[src/rtl/alu_seq_pkg.sv]
`default_nettype none
// ============================================================================
// Module      : alu_seq_pkg
// Description : Shared constants and FSM encoding for the ALU command
//               sequencer (unit selects, state type, stats counter width).
// Revision    : 1.0 - initial release
// ============================================================================
package alu_seq_pkg;

  // Unit select carried in ALU_FUN[3:2]
  localparam logic [1:0] UNIT_ARITH = 2'b00;
  localparam logic [1:0] UNIT_LOGIC = 2'b01;
  localparam logic [1:0] UNIT_CMP   = 2'b10;
  localparam logic [1:0] UNIT_SHIFT = 2'b11;

  // Width of the optional operation / error tallies
  localparam int STATS_WIDTH = 8;

  typedef enum logic [1:0] {
    IDLE  = 2'd0,
    ISSUE = 2'd1,
    WAIT  = 2'd2,
    RESP  = 2'd3
  } seq_state_t;

endpackage
`default_nettype wire

[src/rtl/alu_cmd_sequencer_if.sv]
`default_nettype none
// ============================================================================
// Module      : alu_cmd_sequencer_if
// Description : Command channel, ALU operand/result bus and response channel
//               of the ALU command sequencer. The master modport is the
//               sequencer; the slave modport is the front end plus ALU side.
// Revision    : 1.0 - initial release
// ============================================================================
interface alu_cmd_sequencer_if #(
  parameter int DATA_WIDTH = 16,
  parameter int FUN_WIDTH  = 4,
  parameter int CMP_WIDTH  = 4
);
  // Command channel
  logic                  CMD_VALID;
  logic                  CMD_READY;
  logic [DATA_WIDTH-1:0] CMD_A;
  logic [DATA_WIDTH-1:0] CMD_B;
  logic [FUN_WIDTH-1:0]  CMD_FUN;
  // ALU operands
  logic [DATA_WIDTH-1:0] A;
  logic [DATA_WIDTH-1:0] B;
  logic [FUN_WIDTH-1:0]  ALU_FUN;
  // ALU results and flags
  logic [DATA_WIDTH-1:0] Arith_OUT;
  logic [DATA_WIDTH-1:0] Logic_OUT;
  logic [DATA_WIDTH-1:0] SHIFT_OUT;
  logic [CMP_WIDTH-1:0]  CMP_OUT;
  logic                  Carry_OUT;
  logic                  Arith_Flag;
  logic                  Logic_Flag;
  logic                  CMP_Flag;
  logic                  SHIFT_Flag;
  // Response channel
  logic                  RSP_VALID;
  logic                  RSP_READY;
  logic [DATA_WIDTH-1:0] RSP_DATA;
  logic                  RSP_CARRY;
  logic [1:0]            RSP_UNIT;
  logic                  RSP_ERR;

  modport master (
    input  CMD_VALID, CMD_A, CMD_B, CMD_FUN,
    output CMD_READY,
    output A, B, ALU_FUN,
    input  Arith_OUT, Logic_OUT, SHIFT_OUT, CMP_OUT, Carry_OUT,
    input  Arith_Flag, Logic_Flag, CMP_Flag, SHIFT_Flag,
    output RSP_VALID, RSP_DATA, RSP_CARRY, RSP_UNIT, RSP_ERR,
    input  RSP_READY
  );

  modport slave (
    output CMD_VALID, CMD_A, CMD_B, CMD_FUN,
    input  CMD_READY,
    input  A, B, ALU_FUN,
    output Arith_OUT, Logic_OUT, SHIFT_OUT, CMP_OUT, Carry_OUT,
    output Arith_Flag, Logic_Flag, CMP_Flag, SHIFT_Flag,
    input  RSP_VALID, RSP_DATA, RSP_CARRY, RSP_UNIT, RSP_ERR,
    output RSP_READY
  );

endinterface
`default_nettype wire

[src/rtl/alu_seq_result_mux.sv]
`default_nettype none
// ============================================================================
// Module      : alu_seq_result_mux
// Description : Selects result, carry and result-valid flag of the ALU unit
//               addressed by the unit select; compare result is zero-extended.
// Revision    : 1.0 - initial release
// ============================================================================
module alu_seq_result_mux
  import alu_seq_pkg::*;
#(
  parameter int DATA_WIDTH = 16,
  parameter int CMP_WIDTH  = 4
) (
  input  wire logic [1:0]            i_unit_sel,
  input  wire logic [DATA_WIDTH-1:0] i_arith_out,
  input  wire logic [DATA_WIDTH-1:0] i_logic_out,
  input  wire logic [DATA_WIDTH-1:0] i_shift_out,
  input  wire logic [CMP_WIDTH-1:0]  i_cmp_out,
  input  wire logic                  i_carry_out,
  input  wire logic                  i_arith_flag,
  input  wire logic                  i_logic_flag,
  input  wire logic                  i_cmp_flag,
  input  wire logic                  i_shift_flag,
  output logic      [DATA_WIDTH-1:0] o_sel_data,
  output logic                       o_sel_carry,
  output logic                       o_sel_flag
);

  // Route the addressed unit; carry only has meaning for the arithmetic unit
  always_comb begin
    o_sel_data  = i_arith_out;
    o_sel_carry = 1'b0;
    o_sel_flag  = 1'b0;
    case (i_unit_sel)
      UNIT_ARITH: begin
        o_sel_data  = i_arith_out;
        o_sel_carry = i_carry_out;
        o_sel_flag  = i_arith_flag;
      end
      UNIT_LOGIC: begin
        o_sel_data = i_logic_out;
        o_sel_flag = i_logic_flag;
      end
      UNIT_CMP: begin
        o_sel_data = DATA_WIDTH'(i_cmp_out);
        o_sel_flag = i_cmp_flag;
      end
      default: begin
        o_sel_data = i_shift_out;
        o_sel_flag = i_shift_flag;
      end
    endcase
  end

endmodule
`default_nettype wire

[src/rtl/alu_cmd_sequencer.sv]
`default_nettype none
// ============================================================================
// Module      : alu_cmd_sequencer
// Description : Issues one command per handshake to the ALU, waits for the
//               selected unit's flag (with timeout) and returns the captured
//               result on a valid/ready response channel.
//               Optional macro ALU_SEQ_STATS_EN adds OP_COUNT / ERR_COUNT.
// Revision    : 1.0 - initial release
// ============================================================================
module alu_cmd_sequencer
  import alu_seq_pkg::*;
#(
  parameter int DATA_WIDTH  = 16,
  parameter int FUN_WIDTH   = 4,
  parameter int CMP_WIDTH   = 4,
  parameter int TIMEOUT_CYC = 8
) (
  input  wire logic            CLK,
  input  wire logic            RST,
  alu_cmd_sequencer_if.master  bus
`ifdef ALU_SEQ_STATS_EN
  ,
  output logic [STATS_WIDTH-1:0] OP_COUNT,
  output logic [STATS_WIDTH-1:0] ERR_COUNT
`endif
);

  localparam int CNT_W = $clog2(TIMEOUT_CYC) + 1;

  seq_state_t            r_state;
  logic                  r_cmd_ready;
  logic [DATA_WIDTH-1:0] r_a;
  logic [DATA_WIDTH-1:0] r_b;
  logic [FUN_WIDTH-1:0]  r_alu_fun;
  logic [CNT_W-1:0]      r_cnt;
  logic                  r_rsp_valid;
  logic [DATA_WIDTH-1:0] r_rsp_data;
  logic                  r_rsp_carry;
  logic [1:0]            r_rsp_unit;
  logic                  r_rsp_err;

  logic [1:0]            w_unit;
  logic [DATA_WIDTH-1:0] w_sel_data;
  logic                  w_sel_carry;
  logic                  w_sel_flag;

  assign w_unit = r_alu_fun[FUN_WIDTH-1 -: 2];

  alu_seq_result_mux #(
    .DATA_WIDTH (DATA_WIDTH),
    .CMP_WIDTH  (CMP_WIDTH)
  ) u_result_mux (
    .i_unit_sel   (w_unit),
    .i_arith_out  (bus.Arith_OUT),
    .i_logic_out  (bus.Logic_OUT),
    .i_shift_out  (bus.SHIFT_OUT),
    .i_cmp_out    (bus.CMP_OUT),
    .i_carry_out  (bus.Carry_OUT),
    .i_arith_flag (bus.Arith_Flag),
    .i_logic_flag (bus.Logic_Flag),
    .i_cmp_flag   (bus.CMP_Flag),
    .i_shift_flag (bus.SHIFT_Flag),
    .o_sel_data   (w_sel_data),
    .o_sel_carry  (w_sel_carry),
    .o_sel_flag   (w_sel_flag)
  );

  // Command FSM: accept, hold operands one cycle, wait for flag, respond
  always_ff @(posedge CLK or negedge RST) begin
    if (!RST) begin
      r_state     <= IDLE;
      r_cmd_ready <= 1'b0;
      r_a         <= '0;
      r_b         <= '0;
      r_alu_fun   <= '0;
      r_cnt       <= '0;
      r_rsp_valid <= 1'b0;
      r_rsp_data  <= '0;
      r_rsp_carry <= 1'b0;
      r_rsp_unit  <= 2'b00;
      r_rsp_err   <= 1'b0;
    end else begin
      case (r_state)
        IDLE: begin
          if (bus.CMD_VALID && r_cmd_ready) begin
            r_a         <= bus.CMD_A;
            r_b         <= bus.CMD_B;
            r_alu_fun   <= bus.CMD_FUN;
            r_cmd_ready <= 1'b0;
            r_state     <= ISSUE;
          end else begin
            r_cmd_ready <= 1'b1;
          end
        end
        ISSUE: begin
          // The ALU registers its result at the end of this cycle, so any
          // flag seen from here on belongs to the current command.
          r_cnt   <= '0;
          r_state <= WAIT;
        end
        WAIT: begin
          if (w_sel_flag) begin
            r_rsp_data  <= w_sel_data;
            r_rsp_carry <= w_sel_carry;
            r_rsp_unit  <= w_unit;
            r_rsp_err   <= 1'b0;
            r_rsp_valid <= 1'b1;
            r_state     <= RESP;
          end else if (r_cnt == CNT_W'(TIMEOUT_CYC - 1)) begin
            r_rsp_data  <= '0;
            r_rsp_carry <= 1'b0;
            r_rsp_unit  <= w_unit;
            r_rsp_err   <= 1'b1;
            r_rsp_valid <= 1'b1;
            r_state     <= RESP;
          end else begin
            r_cnt <= r_cnt + CNT_W'(1);
          end
        end
        RESP: begin
          if (bus.RSP_READY) begin
            r_rsp_valid <= 1'b0;
            r_cmd_ready <= 1'b1;
            r_state     <= IDLE;
          end
        end
        default: r_state <= IDLE;
      endcase
    end
  end

  assign bus.CMD_READY = r_cmd_ready;
  assign bus.A         = r_a;
  assign bus.B         = r_b;
  assign bus.ALU_FUN   = r_alu_fun;
  assign bus.RSP_VALID = r_rsp_valid;
  assign bus.RSP_DATA  = r_rsp_data;
  assign bus.RSP_CARRY = r_rsp_carry;
  assign bus.RSP_UNIT  = r_rsp_unit;
  assign bus.RSP_ERR   = r_rsp_err;

`ifdef ALU_SEQ_STATS_EN
  logic [STATS_WIDTH-1:0] r_op_count;
  logic [STATS_WIDTH-1:0] r_err_count;
  logic                   w_rsp_fire;

  assign w_rsp_fire = r_rsp_valid && bus.RSP_READY;

  // Saturating tallies of completed responses and of timed-out responses
  always_ff @(posedge CLK or negedge RST) begin
    if (!RST) begin
      r_op_count  <= '0;
      r_err_count <= '0;
    end else if (w_rsp_fire) begin
      if (r_op_count != {STATS_WIDTH{1'b1}}) begin
        r_op_count <= r_op_count + STATS_WIDTH'(1);
      end
      if (r_rsp_err && (r_err_count != {STATS_WIDTH{1'b1}})) begin
        r_err_count <= r_err_count + STATS_WIDTH'(1);
      end
    end
  end

  assign OP_COUNT  = r_op_count;
  assign ERR_COUNT = r_err_count;
`endif

endmodule
`default_nettype wire

[src/flat_wrapper.sv]
// flat-port wrapper written by rule: the top's interface ports become plain ports
module alu_cmd_sequencer_flat import alu_seq_pkg::*;
#(
  parameter int DATA_WIDTH  = 16,
  parameter int FUN_WIDTH   = 4,
  parameter int CMP_WIDTH   = 4,
  parameter int TIMEOUT_CYC = 8
)
  (CLK, RST, bus_CMD_VALID, bus_CMD_A, bus_CMD_B, bus_CMD_FUN, bus_CMD_READY, bus_A, bus_B, bus_ALU_FUN, bus_Arith_OUT, bus_Logic_OUT, bus_SHIFT_OUT, bus_CMP_OUT, bus_Carry_OUT, bus_Arith_Flag, bus_Logic_Flag, bus_CMP_Flag, bus_SHIFT_Flag, bus_RSP_VALID, bus_RSP_DATA, bus_RSP_CARRY, bus_RSP_UNIT, bus_RSP_ERR, bus_RSP_READY);
  alu_cmd_sequencer_if #(.DATA_WIDTH(DATA_WIDTH), .FUN_WIDTH(FUN_WIDTH), .CMP_WIDTH(CMP_WIDTH)) bus_i ();
  input  wire logic CLK;
  input  wire logic RST;
  input wire logic [$bits(bus_i.CMD_VALID)-1:0] bus_CMD_VALID;
  input wire logic [$bits(bus_i.CMD_A)-1:0] bus_CMD_A;
  input wire logic [$bits(bus_i.CMD_B)-1:0] bus_CMD_B;
  input wire logic [$bits(bus_i.CMD_FUN)-1:0] bus_CMD_FUN;
  output wire logic [$bits(bus_i.CMD_READY)-1:0] bus_CMD_READY;
  output wire logic [$bits(bus_i.A)-1:0] bus_A;
  output wire logic [$bits(bus_i.B)-1:0] bus_B;
  output wire logic [$bits(bus_i.ALU_FUN)-1:0] bus_ALU_FUN;
  input wire logic [$bits(bus_i.Arith_OUT)-1:0] bus_Arith_OUT;
  input wire logic [$bits(bus_i.Logic_OUT)-1:0] bus_Logic_OUT;
  input wire logic [$bits(bus_i.SHIFT_OUT)-1:0] bus_SHIFT_OUT;
  input wire logic [$bits(bus_i.CMP_OUT)-1:0] bus_CMP_OUT;
  input wire logic [$bits(bus_i.Carry_OUT)-1:0] bus_Carry_OUT;
  input wire logic [$bits(bus_i.Arith_Flag)-1:0] bus_Arith_Flag;
  input wire logic [$bits(bus_i.Logic_Flag)-1:0] bus_Logic_Flag;
  input wire logic [$bits(bus_i.CMP_Flag)-1:0] bus_CMP_Flag;
  input wire logic [$bits(bus_i.SHIFT_Flag)-1:0] bus_SHIFT_Flag;
  output wire logic [$bits(bus_i.RSP_VALID)-1:0] bus_RSP_VALID;
  output wire logic [$bits(bus_i.RSP_DATA)-1:0] bus_RSP_DATA;
  output wire logic [$bits(bus_i.RSP_CARRY)-1:0] bus_RSP_CARRY;
  output wire logic [$bits(bus_i.RSP_UNIT)-1:0] bus_RSP_UNIT;
  output wire logic [$bits(bus_i.RSP_ERR)-1:0] bus_RSP_ERR;
  input wire logic [$bits(bus_i.RSP_READY)-1:0] bus_RSP_READY;
  assign bus_i.CMD_VALID = bus_CMD_VALID;
  assign bus_i.CMD_A = bus_CMD_A;
  assign bus_i.CMD_B = bus_CMD_B;
  assign bus_i.CMD_FUN = bus_CMD_FUN;
  assign bus_CMD_READY = bus_i.CMD_READY;
  assign bus_A = bus_i.A;
  assign bus_B = bus_i.B;
  assign bus_ALU_FUN = bus_i.ALU_FUN;
  assign bus_i.Arith_OUT = bus_Arith_OUT;
  assign bus_i.Logic_OUT = bus_Logic_OUT;
  assign bus_i.SHIFT_OUT = bus_SHIFT_OUT;
  assign bus_i.CMP_OUT = bus_CMP_OUT;
  assign bus_i.Carry_OUT = bus_Carry_OUT;
  assign bus_i.Arith_Flag = bus_Arith_Flag;
  assign bus_i.Logic_Flag = bus_Logic_Flag;
  assign bus_i.CMP_Flag = bus_CMP_Flag;
  assign bus_i.SHIFT_Flag = bus_SHIFT_Flag;
  assign bus_RSP_VALID = bus_i.RSP_VALID;
  assign bus_RSP_DATA = bus_i.RSP_DATA;
  assign bus_RSP_CARRY = bus_i.RSP_CARRY;
  assign bus_RSP_UNIT = bus_i.RSP_UNIT;
  assign bus_RSP_ERR = bus_i.RSP_ERR;
  assign bus_i.RSP_READY = bus_RSP_READY;
  alu_cmd_sequencer #(.DATA_WIDTH(DATA_WIDTH), .FUN_WIDTH(FUN_WIDTH), .CMP_WIDTH(CMP_WIDTH), .TIMEOUT_CYC(TIMEOUT_CYC)) u_core (.CLK(CLK), .RST(RST), .bus(bus_i));
endmodule
[config.mk]
export PLATFORM = ihp-sg13g2
export DESIGN_NAME = alu_cmd_sequencer_flat
export DESIGN_NICKNAME = d
export VERILOG_FILES = /design/src/rtl/alu_seq_pkg.sv /design/src/rtl/alu_cmd_sequencer_if.sv /design/src/rtl/alu_seq_result_mux.sv /design/src/rtl/alu_cmd_sequencer.sv /design/src/flat_wrapper.sv
export SDC_FILE = /design/constraint.sdc
export NUM_CORES = 1
export LEC_CHECK = 0
export BUFFER_PORTS_ARGS = -buffer_cell sg13g2_buf_2
export CAP_MARGIN = 5
export CORE_MARGIN = 25
export CORE_UTILIZATION = 41
export DETAILED_ROUTE_END_ITERATION = 16
export MAX_ROUTING_LAYER = Metal4
export PLACE_DENSITY = 0.72
export SLEW_MARGIN = 30
export SYNTH_ARGS = -nofsm -noshare
export SYNTH_HDL_FRONTEND = slang
export SYNTH_SLANG_ARGS = --single-unit
[constraint.sdc]
create_clock -name CLK -period 1.4 [get_ports CLK]
set_clock_uncertainty 0.15 [all_clocks]
set_input_delay 0.07 -clock CLK [delete_from_list [all_inputs] [get_ports CLK]]
set_output_delay 0.07 -clock CLK [all_outputs]
set_load 0.01 [all_outputs]
After elaboration in Yosys (flattened, before gate mapping)
Index checks and enable logic that the tools add are counted.
Widths: inputs -> output; s select.

word-level totals
  input port bits = 97
  word-level logic and storage cells = 61
  output and inout port bits = 58
  register bits after elaboration = 64

cells by class
  $add $sub $neg = 1
  reduce and logical (&&, ||, !) cells = 13
  equal/unequal tests = 11
  muxes and demuxes = 25

operators by type and width
  operator             count
  $pmux 16 s3          1
  $mux 16              2
  $mux 2               6
  $mux 1               9
  $reduce_and 3->1     3
  $mux 4               2
  $pmux 2 s4           1
  $pmux 4 s2           1
  $reduce_bool 2->1    4
  $eq 2x2->1 const B   3
  $ne 2x2->1 const B   3
  $reduce_and 2->1     3
  $add 4x1->4 const B  1
  $eq 2x1->1 const B   2
  $eq 4x3->1 const B   1
  $logic_not 2->1      2
  $pmux 1 s2           2
  $ne 3x2->1 const B   1
  $pmux 1 s3           1
  $ne 2x1->1 const B   1
  $logic_and 1x1->1    1

Longest topological paths before layout
Gate-level depths: netlist (run 1).

  word-level depth = 4
  gate-level depth with buffers = 7
  mapped depth without buffers = 4

By module
A second synthesis (run 1) with hierarchy kept.

unflattened totals
  cell total of the unflattened synthesis = 234
  area, all modules = 5,624.6 um2

modules (own cells, without submodules)
  module              area each (um2)  times used  cells each  seq. area each (um2)
  alu_cmd_sequencer   4,735.6          1           186         3,135.3
  alu_seq_result_mux  889.1            1           48          0.0

Worst setup path after synthesis (run 1)
Ideal clock, no wire load.

  path type = register -> register
  start point = reg u_core.r_alu_fun[3], in the netlist u_core.bus.ALU_FUN[3]
  end point = reg u_core.r_rsp_unit[0], in the netlist u_core.bus.RSP_UNIT[0]
  clock period less this slack = 1.330 ns
  stages on the path, launching flop included = 7
  required time = 1.128 ns
  library setup time = 0.122 ns
  arrival time = 1.058 ns
  path buffers = 2
  path slack = 0.070 ns
  cells stage by stage = dfrbpq_1 -> buf_16 -> mux4_1 -> a21o_2 -> nand2_2 -> buf_8 -> mux2_1

on the way
  cells in the longest elaborated chain, start to end = 4
  elaborated cells on any way between the ends = 7
  those cells by class = eq/ne: 2; mux: 2; reduce/logical: 3

RTL lines
  what                                      RTL line                  source
  start, declared                           alu_cmd_sequencer.sv:34   logic [FUN_WIDTH-1:0] r_alu_fun;
  start signal, assigned                    alu_cmd_sequencer.sv:88   r_alu_fun <= bus.CMD_FUN;
  $eq 2x2->1, or another cell as far along  alu_seq_result_mux.sv:34  case (i_unit_sel)
  $pmux 1 s3 (*)                            alu_seq_result_mux.sv:34
  $reduce_bool 2->1 (no source line)        -
  $reduce_and 2->1 (no source line)         -
  end signal, assigned                      alu_cmd_sequencer.sv:105  r_rsp_unit <= w_unit;
  end signal, assigned                      alu_cmd_sequencer.sv:112  r_rsp_unit <= w_unit;
  end, declared                             alu_cmd_sequencer.sv:39   logic [1:0] r_rsp_unit;

Mark *: on every way between the ends. The rest lies on a longest branch, timed or not.
A chain may end at the register's enable or synchronous reset.

Final worst setup path (run 1)
  start point = reg u_core.r_alu_fun[3], in the netlist u_core.bus.ALU_FUN[3]
  end point = reg u_core.r_rsp_data[15], in the netlist u_core.bus.RSP_DATA[15]

on the way
  cells in the longest elaborated chain, start to end = 4
  elaborated cells on any way between the ends = 8
  those cells by class = eq/ne: 2; mux: 3; reduce/logical: 3

RTL lines
  what                                      RTL line                  source
  $eq 2x2->1, or another cell as far along  alu_seq_result_mux.sv:34
  $pmux 1 s3                                alu_seq_result_mux.sv:34
  $reduce_bool 2->1 (no source line)        -
  $reduce_and 2->1 (no source line)         -
  end signal, assigned                      alu_cmd_sequencer.sv:103  r_rsp_data <= w_sel_data;
  end, declared                             alu_cmd_sequencer.sv:37   logic [DATA_WIDTH-1:0] r_rsp_data;

Parallel ways exist; a longest one is shown, timed or not.

==> results_dict.tcl, run 1 <==
set metrics [dict create \
    firstDrtPassIters 4 \
    htreeDepth 4 \
    swShare_pct 25.2 \
    hp-class "primary input to flop" \
    peakVddDrop_v 0.00809 \
    final_hold_viol_count 0 \
    synth_area_leaders "dfrbpq_1, mux2_1, a21o_1" \
    wl_um 17700 \
    crit_fanout 6 \
    crit_type "flop to flop" \
    p_clk_share_pct 16.5 \
    post_synth.cell_area_avg_sq_um 23.7 \
    worstPathArrival_ns 1.44 \
    num_vias 2932 \
    drv_fanout 1 \
    end_kind "flop" \
    synth.distinct_cells 26 \
    clk_pin_slew_worst_paths_ns 0.03 \
    status "finished with violations" \
    die_w_um 164 \
    globalRoute.totalOverflow 0 \
    critPathLaunchType "flop" \
    power.density_nw_per_um2 935 \
    p_sw_mw 2.06 \
    ys_seq_area_share_pct 59.2 \
    cap_violations 0 \
    relSlewSlack_pct 90.2 \
    min_period_ns 1.37 \
    r2r_setup_slack_ns 0.03 \
    area_growth_pct 64.6 \
    final_util_pct 70.5 \
    routed-wl-metal3_um 7630 \
    nNetsFinal 609 \
    dp_hpwl_um 11600 \
    grt_pass1_vias 3052 \
    yosys.area.top_type "dfrbpq_1" \
    syn-cell-area_sq_um 5300 \
    maxSlewViolCount 0 \
    drive_above_1_share_pct 36.9 \
    die-height_um 164 \
    required_ns 1.46 \
    ys.flop_type "dfrbpq_1" \
    p_leak_nw 323 \
    setup_violations 0 \
    clockRootBuffer "buf_4" \
    wl_metal2_um 9420 \
    clkLatencyLatePin_ns 0.33 \
    grt_max_degree 17 \
    viasPerCell 5.75 \
    seqPwrFrac_pct 48.5 \
    antenna_left 0 \
    die_area_sq_um 26800 \
    start_util_pct 42.9 \
    whs_ns 0.0109 \
    n_antenna_cell 0 \
    cts_max_path_buffers 2 \
    top_layer_used "Metal4" \
    yosysTopAreaCellShare_pct 59.2 \
    drt_iter0_drc 158 \
    synth_commonest_cells "dfrbpq_1, mux2_1, a21o_1, a22oi_1, nor2_1" \
    clock-sinks 64 \
    power_frac_comb_pct 35.0 \
    tightest_slew_ns 0.246 \
    syn_inst 224 \
    cts_tree "built" \
    cts_made_buffers 17 \
    grtUsageTotal_pct 12.2 \
    port_buffers 154 \
    failed_checks "fanout limit" \
    io_pins 155 \
    route.metal4.wl_um 632 \
    gp_congestion 0.749 \
    fp-row-count 29 \
    routedWlPerCell_um 34.7 \
    synth-seq-cells 64 \
    fp.coreArea_sq_um 12400 \
    yosys_warnings 1 \
    grt_first_pass_wirelength_um 25100 \
    p_int_mw 6.10 \
    synth_fp_nets 321 \
    fmax_ghz 0.728 \
    drc 0 \
    antenna_found_initial 0 \
    well_tap_count 0 \
    synth_most_common_cell "dfrbpq_1" \
    min_period_over_period_pct 98.1 \
    fin_setup_tns_ns 0 \
]
[through the flow]
| step | cell area (sq um) | setup slack [ns] | std cells | power, mW |
|---|---|---|---|---|
| global placement | 6810 | 0.118 | 398 | 6.46 |
| CTS | 8640 | 0.0134 | 503 | 8.06 |
| detailed placement | 6810 | 0.0799 | 398 | 6.51 |
| global route | 8720 | -0.0407 | 510 | 8.55 |
| finish | 8720 | 0.0270 | 510 | 8.15 |
| floorplan | 5300 | 0.0699 | 224 | 5.45 |
[layout make-up]
class | count | area [sq um]
flip-flops and latches | 64 | 3140
clock buffers | 17 | 392
multi-input cells | 138 | 1930
fillers | 506 | 3640
repair buffers | 283 | 3220
inverters | 8 | 43.5
[cells in the final DEF (no fill, tap or decap), drive strengths merged]
master and count:
a22oi 13, and2 1, or2 1, mux4 5, inv 8, nor2 13, nand2b 2, a221oi 2
nor4 1, nand3 3, mux2 50, buf 209, nor3 5, dlygate4sd3 91, dfrbpq 64, nand2 9
and3 2, o21ai 3, nor2b 8, a21o 18, a21oi 2
[worst max-delay path: stages, from the launching register on]
cell	delay, ns
dfrbpq_1	0.22
mux4_1	0.23
buf_1	0.12
nand2_2	0.14
buf_1	0.16
nor2_1	0.12
a21o_1	0.11
[state kept, by name, indices dropped and copies added (netlist names)]
name,cells
u_core.bus.ALU_FUN,4
u_core.bus.RSP_VALID,1
u_core.bus.CMD_READY,1
u_core.bus.RSP_DATA,16
u_core.bus.RSP_ERR,1
u_core.bus.B,16
u_core.r_cnt,4
u_core.bus.RSP_UNIT,2
u_core.bus.A,16
u_core.bus.RSP_CARRY,1
u_core.r_state,2
[worst paths after layout]
path	start	to	depth (start not counted)
max	u_core.bus.ALU_FUN[3]	u_core.bus.RSP_DATA[15]	6
min	bus_SHIFT_OUT[0]	u_core.bus.RSP_DATA[0]	4
max reg2reg	u_core.bus.ALU_FUN[3]	u_core.bus.RSP_DATA[15]	6
min reg2reg	u_core.bus.RSP_VALID	u_core.bus.RSP_VALID	2
max in group asynchronous	RST	u_core.bus.RSP_DATA[7]	4
min in group asynchronous	RST	u_core.bus.B[2]	2
[cell families (layout without fill, tap and decap cells)]
logic type	count (synthesis)	count (layout)	share of synthesized area [%]
simple gates	45	45	7.26
flops	64	64	59.2
compound gates	38	38	8.41
mux	55	55	20.7
buf+inv	22	308	4.45
[power by group through the flow]
| stage | Combinational [mW] | Sequential (mW) | Clock (mW) |
|---|---|---|---|
| final | 2.85 | 3.96 | 1.35 |
| after global routing | 3.06 | 4.03 | 1.46 |
| after CTS | 2.76 | 3.94 | 1.36 |
| after detailed placement | 2.55 | 3.96 | 0 |
| after global placement | 2.54 | 3.92 | 0 |
| after floorplan | 1.39 | 4.06 | 0 |
[routing by layer]
metal,vias up,GRT usage (%)
Metal5,-,-
Metal4,0,0.257
Metal3,71,13.4
Metal2,1415,22.4
Metal1,1446,-
[repair_timing]
action,in CTS,in global routing
hold buffers,88,3
gates resized for setup,0,2
hold endpoints to repair,67,2
setup buffers,0,4
setup endpoints to repair,0,10
Power figures use the tool's default switching activity.
==> inputs of run 2 (changes only) <==
--- a/config.mk
+++ b/config.mk
@@ -11,7 +11,7 @@
 export CORE_UTILIZATION = 41
 export DETAILED_ROUTE_END_ITERATION = 16
 export MAX_ROUTING_LAYER = Metal4
-export PLACE_DENSITY = 0.72
+export PLACE_DENSITY = 0.69
 export SLEW_MARGIN = 30
 export SYNTH_ARGS = -nofsm -noshare
 export SYNTH_HDL_FRONTEND = slang
==> results_dict.tcl, run 2 (synthesis results as in run 1) <==
set metrics [dict create \
    fmax_ghz 0.748 \
    firstDrtPassIters 4 \
    die_area_sq_um 26800 \
    end_kind "flop" \
    worstPathArrival_ns 1.39 \
    num_vias 2859 \
    grt_first_pass_wirelength_um 24300 \
    die-height_um 164 \
    cap_violations 0 \
    mostFrequentLayoutCells "buf_2, dlygate4sd3_1, dfrbpq_1, mux2_1, buf_1" \
    drt_iter0_drc 206 \
    clk_pin_slew_worst_paths_ns 0.03 \
    antenna_left 0 \
    route.metal4.wl_um 579 \
    well_tap_count 0 \
    gp_congestion 0.758 \
    final_util_pct 69.4 \
    cts.repair.resized 0 \
    min_period_ns 1.34 \
    grt_max_degree 17 \
    grtUsageTotal_pct 11.9 \
    cts_tree "built" \
    clockRootBuffer "buf_4" \
    dp_slack_ns 0.140 \
    status "finished with violations" \
    peakVddDrop_v 0.00972 \
    finalPower_mw 8.04 \
    htreeDepth 4 \
    failed_checks "fanout limit" \
    grt_setup_unrepaired "no" \
    io_pins 155 \
    start_util_pct 42.9 \
    drv_fanout 1 \
    viasPerCell 5.72 \
    required_ns 1.45 \
    cts_max_path_buffers 2 \
    clkLatencyLatePin_ns 0.33 \
    worst_slack_ns 0.0627 \
    maxSlewViolCount 0 \
    n_antenna_cell 0 \
    crit_type "flop to flop" \
    crit_fanout 5 \
    min_period_over_period_pct 95.5 \
    clock-sinks 64 \
    die_w_um 164 \
    wl_um 16800 \
    dp_hpwl_um 11600 \
    nNetsFinal 599 \
    routedWlPerCell_um 33.5 \
    power.density_nw_per_um2 937 \
    top_layer_used "Metal4" \
    fp.coreArea_sq_um 12400 \
    tightest_slew_ns 0.254 \
    wl_metal2_um 8900 \
    drive_above_1_share_pct 36.6 \
    grt_pass1_vias 3043 \
    port_buffers 154 \
    drc 0 \
    setup_violations 0 \
    relSlewSlack_pct 89.9 \
    area_growth_pct 61.9 \
    critPathLaunchType "flop" \
    whs_ns 0.0111 \
    p_leak_nw 329 \
    final_hold_viol_count 0 \
    fin_setup_tns_ns 0 \
    cts_made_buffers 17 \
    hp-class "primary input to flop" \
    fp-row-count 29 \
    routed-wl-metal3_um 7270 \
    antenna_found_initial 0 \
    globalRoute.totalOverflow 0 \
    layout_commonest_cell "buf_2" \
]
-- run 2: changes by cell type in the layout (fill, tap and decap cells not counted), sizes merged --
cell,before,now
dlygate4sd3,91,84
buf,209,206
-- run 2: cell type report --
| type | count | area, sq um |
|---|---|---|
| repair buffers | 273 | 3080 |
| fillers | 513 | 3790 |
| clock buffers | 17 | 392 |
| multi-input cells | 138 | 1930 |
| flip-flops and latches | 64 | 3140 |
| inverters | 8 | 43.5 |
-- run 2: power by group --
group | internal (mW) | switching, mW | total (mW)
registers | 3.64 | 0.315 | 3.95
logic | 1.54 | 1.19 | 2.72
clock network | 0.858 | 0.509 | 1.37
total | 6.03 | 2.01 | 8.04
-- run 2: metrics by stage --
step | instances | area, sq um
after detailed placement | 399 | 6810
final | 500 | 8580
after global routing | 500 | 8580
after global placement | 399 | 6810
after CTS | 500 | 8580
after floorplan | 224 | 5300
-- run 2: layer usage --
metal / vias up / global-route usage (%)
Metal1: 1412 / -
Metal2: 1365 / 21.9
Metal3: 82 / 13.0
Metal4: 0 / 0.359
Metal5: - / -
-- run 2: worst paths after layout --
| check | endpoint | cells past startpoint | slack, ns | start |
|---|---|---|---|---|
| worst max-delay path | u_core.bus.A[8] | 4 | 0.06 | u_core.r_state[0] |
| worst min-delay path | u_core.bus.RSP_DATA[3] | 4 | 0.01 | bus_CMP_OUT[3] |
| worst max register to register | u_core.bus.A[8] | 4 | 0.06 | u_core.r_state[0] |
| worst min register to register | u_core.bus.RSP_ERR | 2 | 0.15 | u_core.bus.RSP_ERR |
| max in group asynchronous | u_core.bus.RSP_DATA[11] | 4 | 0.41 | RST |
| min in group asynchronous | u_core.bus.B[4] | 3 | 0.29 | RST |
-- run 2: timing repair --
item,4_1_cts,5_1_grt
setup buffers,0,0
hold endpoints to repair,64,0
hold buffers,84,0
-- run 2: worst max-delay path, cell delays in order (launching register included) --
cell and delay (ns):
dfrbpq_1 0.20, nor2_1 0.10, and3_1 0.20, mux2_1 0.18, dlygate4sd3_1 0.38
==> inputs of run 3 (changes only) <==
==> constraint.sdc (replaced) <==
create_clock -name CLK -period 1.4 [get_ports CLK]
set_clock_uncertainty 0.15 [all_clocks]
set_input_delay 0.21 -clock CLK [delete_from_list [all_inputs] [get_ports CLK]]
set_output_delay 0.21 -clock CLK [all_outputs]
set_load 0.01 [all_outputs]
==> results_dict.tcl, run 3 (synthesis results as in run 1) <==
set metrics [dict create \
    clk_pin_slew_worst_paths_ns 0.03 \
    firstDrtPassIters 4 \
    wl_metal2_um 7820 \
    r2r-start "u_core.bus.ALU_FUN[3]" \
    dp_hpwl_um 11600 \
    required_ns 1.46 \
    antenna_found_initial 0 \
    relSlewSlack_pct 90.0 \
    power_frac_comb_pct 33.1 \
    area_growth_pct 49.9 \
    tightest_slew_ns 0.251 \
    swShare_pct 24.3 \
    nNetsFinal 562 \
    worstPathArrival_ns 1.35 \
    r2r_cells 5 \
    crit_type "flop to flop" \
    end_kind "flop" \
    seqPwrFrac_pct 50.0 \
    fp.coreArea_sq_um 12400 \
    grt_first_pass_wirelength_um 21500 \
    routed-wl-metal3_um 6980 \
    well_tap_count 0 \
    crit_fanout 8 \
    hp-class "primary input to flop" \
    drt_iter0_drc 105 \
    wl_um 14900 \
    power.density_nw_per_um2 993 \
    worstReg2RegEnd "u_core.bus.RSP_UNIT[1]" \
    die-height_um 164 \
    cts_made_buffers 17 \
    final_util_pct 64.3 \
    io_pins 155 \
    final_hold_viol_count 0 \
    failed_checks "fanout limit" \
    fp-row-count 29 \
    port_buffers 154 \
    p_clk_share_pct 16.9 \
    p_sw_mw 1.92 \
    min_period_ns 1.29 \
    cts_tree "built" \
    drv_fanout 1 \
    grt_pass1_vias 2829 \
    nFillCells 585 \
    mostFrequentLayoutCells "buf_2, dfrbpq_1, mux2_1, dlygate4sd3_1, buf_1" \
    p_int_mw 5.97 \
    antenna_left 0 \
    clock-sinks 64 \
    postCtsSetupRepairBufs 0 \
    fin_setup_tns_ns 0 \
    die_w_um 164 \
    routedWlPerCell_um 32.3 \
    setup_violations 0 \
    globalRoute.totalOverflow 0 \
    grtUsageTotal_pct 10.4 \
    route.metal4.wl_um 142 \
    maxSlewViolCount 0 \
    layout_commonest_cell "buf_2" \
    min_period_over_period_pct 91.8 \
    peakVddDrop_v 0.0140 \
    gp_congestion 0.742 \
    fmax_ghz 0.778 \
    htreeDepth 4 \
    clkLatencyLatePin_ns 0.33 \
    drive_above_1_share_pct 40.6 \
    p_leak_nw 348 \
    cts_max_path_buffers 2 \
    clockRootBuffer "buf_4" \
    critPathLaunchType "flop" \
    worstHoldPathCells 4 \
    min-delay-start "bus_SHIFT_OUT[4]" \
    grt_setup_unrepaired "no" \
    status "finished with violations" \
    viasPerCell 5.59 \
    die_area_sq_um 26800 \
    num_vias 2587 \
    whs_endpoint "u_core.bus.RSP_DATA[4]" \
    grt_max_degree 17 \
    r2r_setup_slack_ns 0.11 \
    cap_violations 0 \
    start_util_pct 42.9 \
    n_antenna_cell 0 \
    drc 0 \
]
## run 3: worst max path at each step
| stage | end | slack (ns) | startpoint | cells past startpoint |
|---|---|---|---|---|
| 6_report | u_core.bus.RSP_UNIT[1] | 0.11 | u_core.bus.ALU_FUN[3] | 5 |
| 5_1_grt | u_core.bus.RSP_DATA[13] | 0.03 | u_core.bus.ALU_FUN[2] | 6 |
| 4_1_cts | u_core.bus.RSP_DATA[3] | 0.03 | u_core.bus.ALU_FUN[3] | 5 |
| 3_5_place_dp | u_core.bus.RSP_DATA[3] | 0.06 | u_core.bus.ALU_FUN[3] | 5 |
| 3_3_place_gp | u_core.bus.RSP_DATA[3] | 0.06 | u_core.bus.ALU_FUN[3] | 5 |
| 2_1_floorplan | u_core.bus.RSP_UNIT[0] | 0.07 | u_core.bus.ALU_FUN[3] | 6 |
## run 3: layout make-up
| type | instances | area [sq um] | share of cell area, % |
|---|---|---|---|
| clock buffer | 17 | 392 | 4.93 |
| inverter | 8 | 43.5 | 0.548 |
| multi-input combinational | 138 | 1930 | 24.3 |
| sequential | 64 | 3140 | 39.5 |
| timing repair buffer | 236 | 2450 | 30.8 |
## run 3: timing repair
action,in CTS,in global routing
resized for setup,0,2
setup endpoints to repair,0,2
hold endpoints to repair,43,1
hold buffers,42,1
## run 3: power groups by stage
stage | Sequential (mW) | Combinational, mW | Clock, mW
6_report | 3.94 | 2.61 | 1.34
5_1_grt | 4.01 | 2.84 | 1.43
4_1_cts | 3.94 | 2.64 | 1.36
3_5_place_dp | 3.95 | 2.55 | 0
3_3_place_gp | 3.94 | 2.53 | 0
2_1_floorplan | 4.06 | 1.39 | 0
## run 3: per-stage QoR
stage	cells	instance area, sq um	total power [mW]	hold slack, ns	setup slack [ns]
after detailed placement	403	6850	6.51	0.128	0.0560
after global placement	403	6850	6.47	0.138	0.0589
after floorplan	224	5300	5.45	0.138	0.0699
final	463	7950	7.89	0.0120	0.115
after CTS	462	7930	7.94	0.00538	0.0340
after global routing	463	7950	8.29	0.000444	0.0316
## run 3: worst max-delay path, cell delays in order, from the launching register on
cell and delay [ns]:
dfrbpq_1 0.23, mux4_1 0.26, a21o_2 0.16, nand2_2 0.08, buf_4 0.14, mux2_1 0.16
## run 3: layer usage
layer	up-vias	global-route usage, %	share of wire (%)
Metal1	1344	-	-
Metal2	1219	18.0	52
Metal3	24	12.5	47
Metal4	0	0	0.95
Metal5	-	-	0
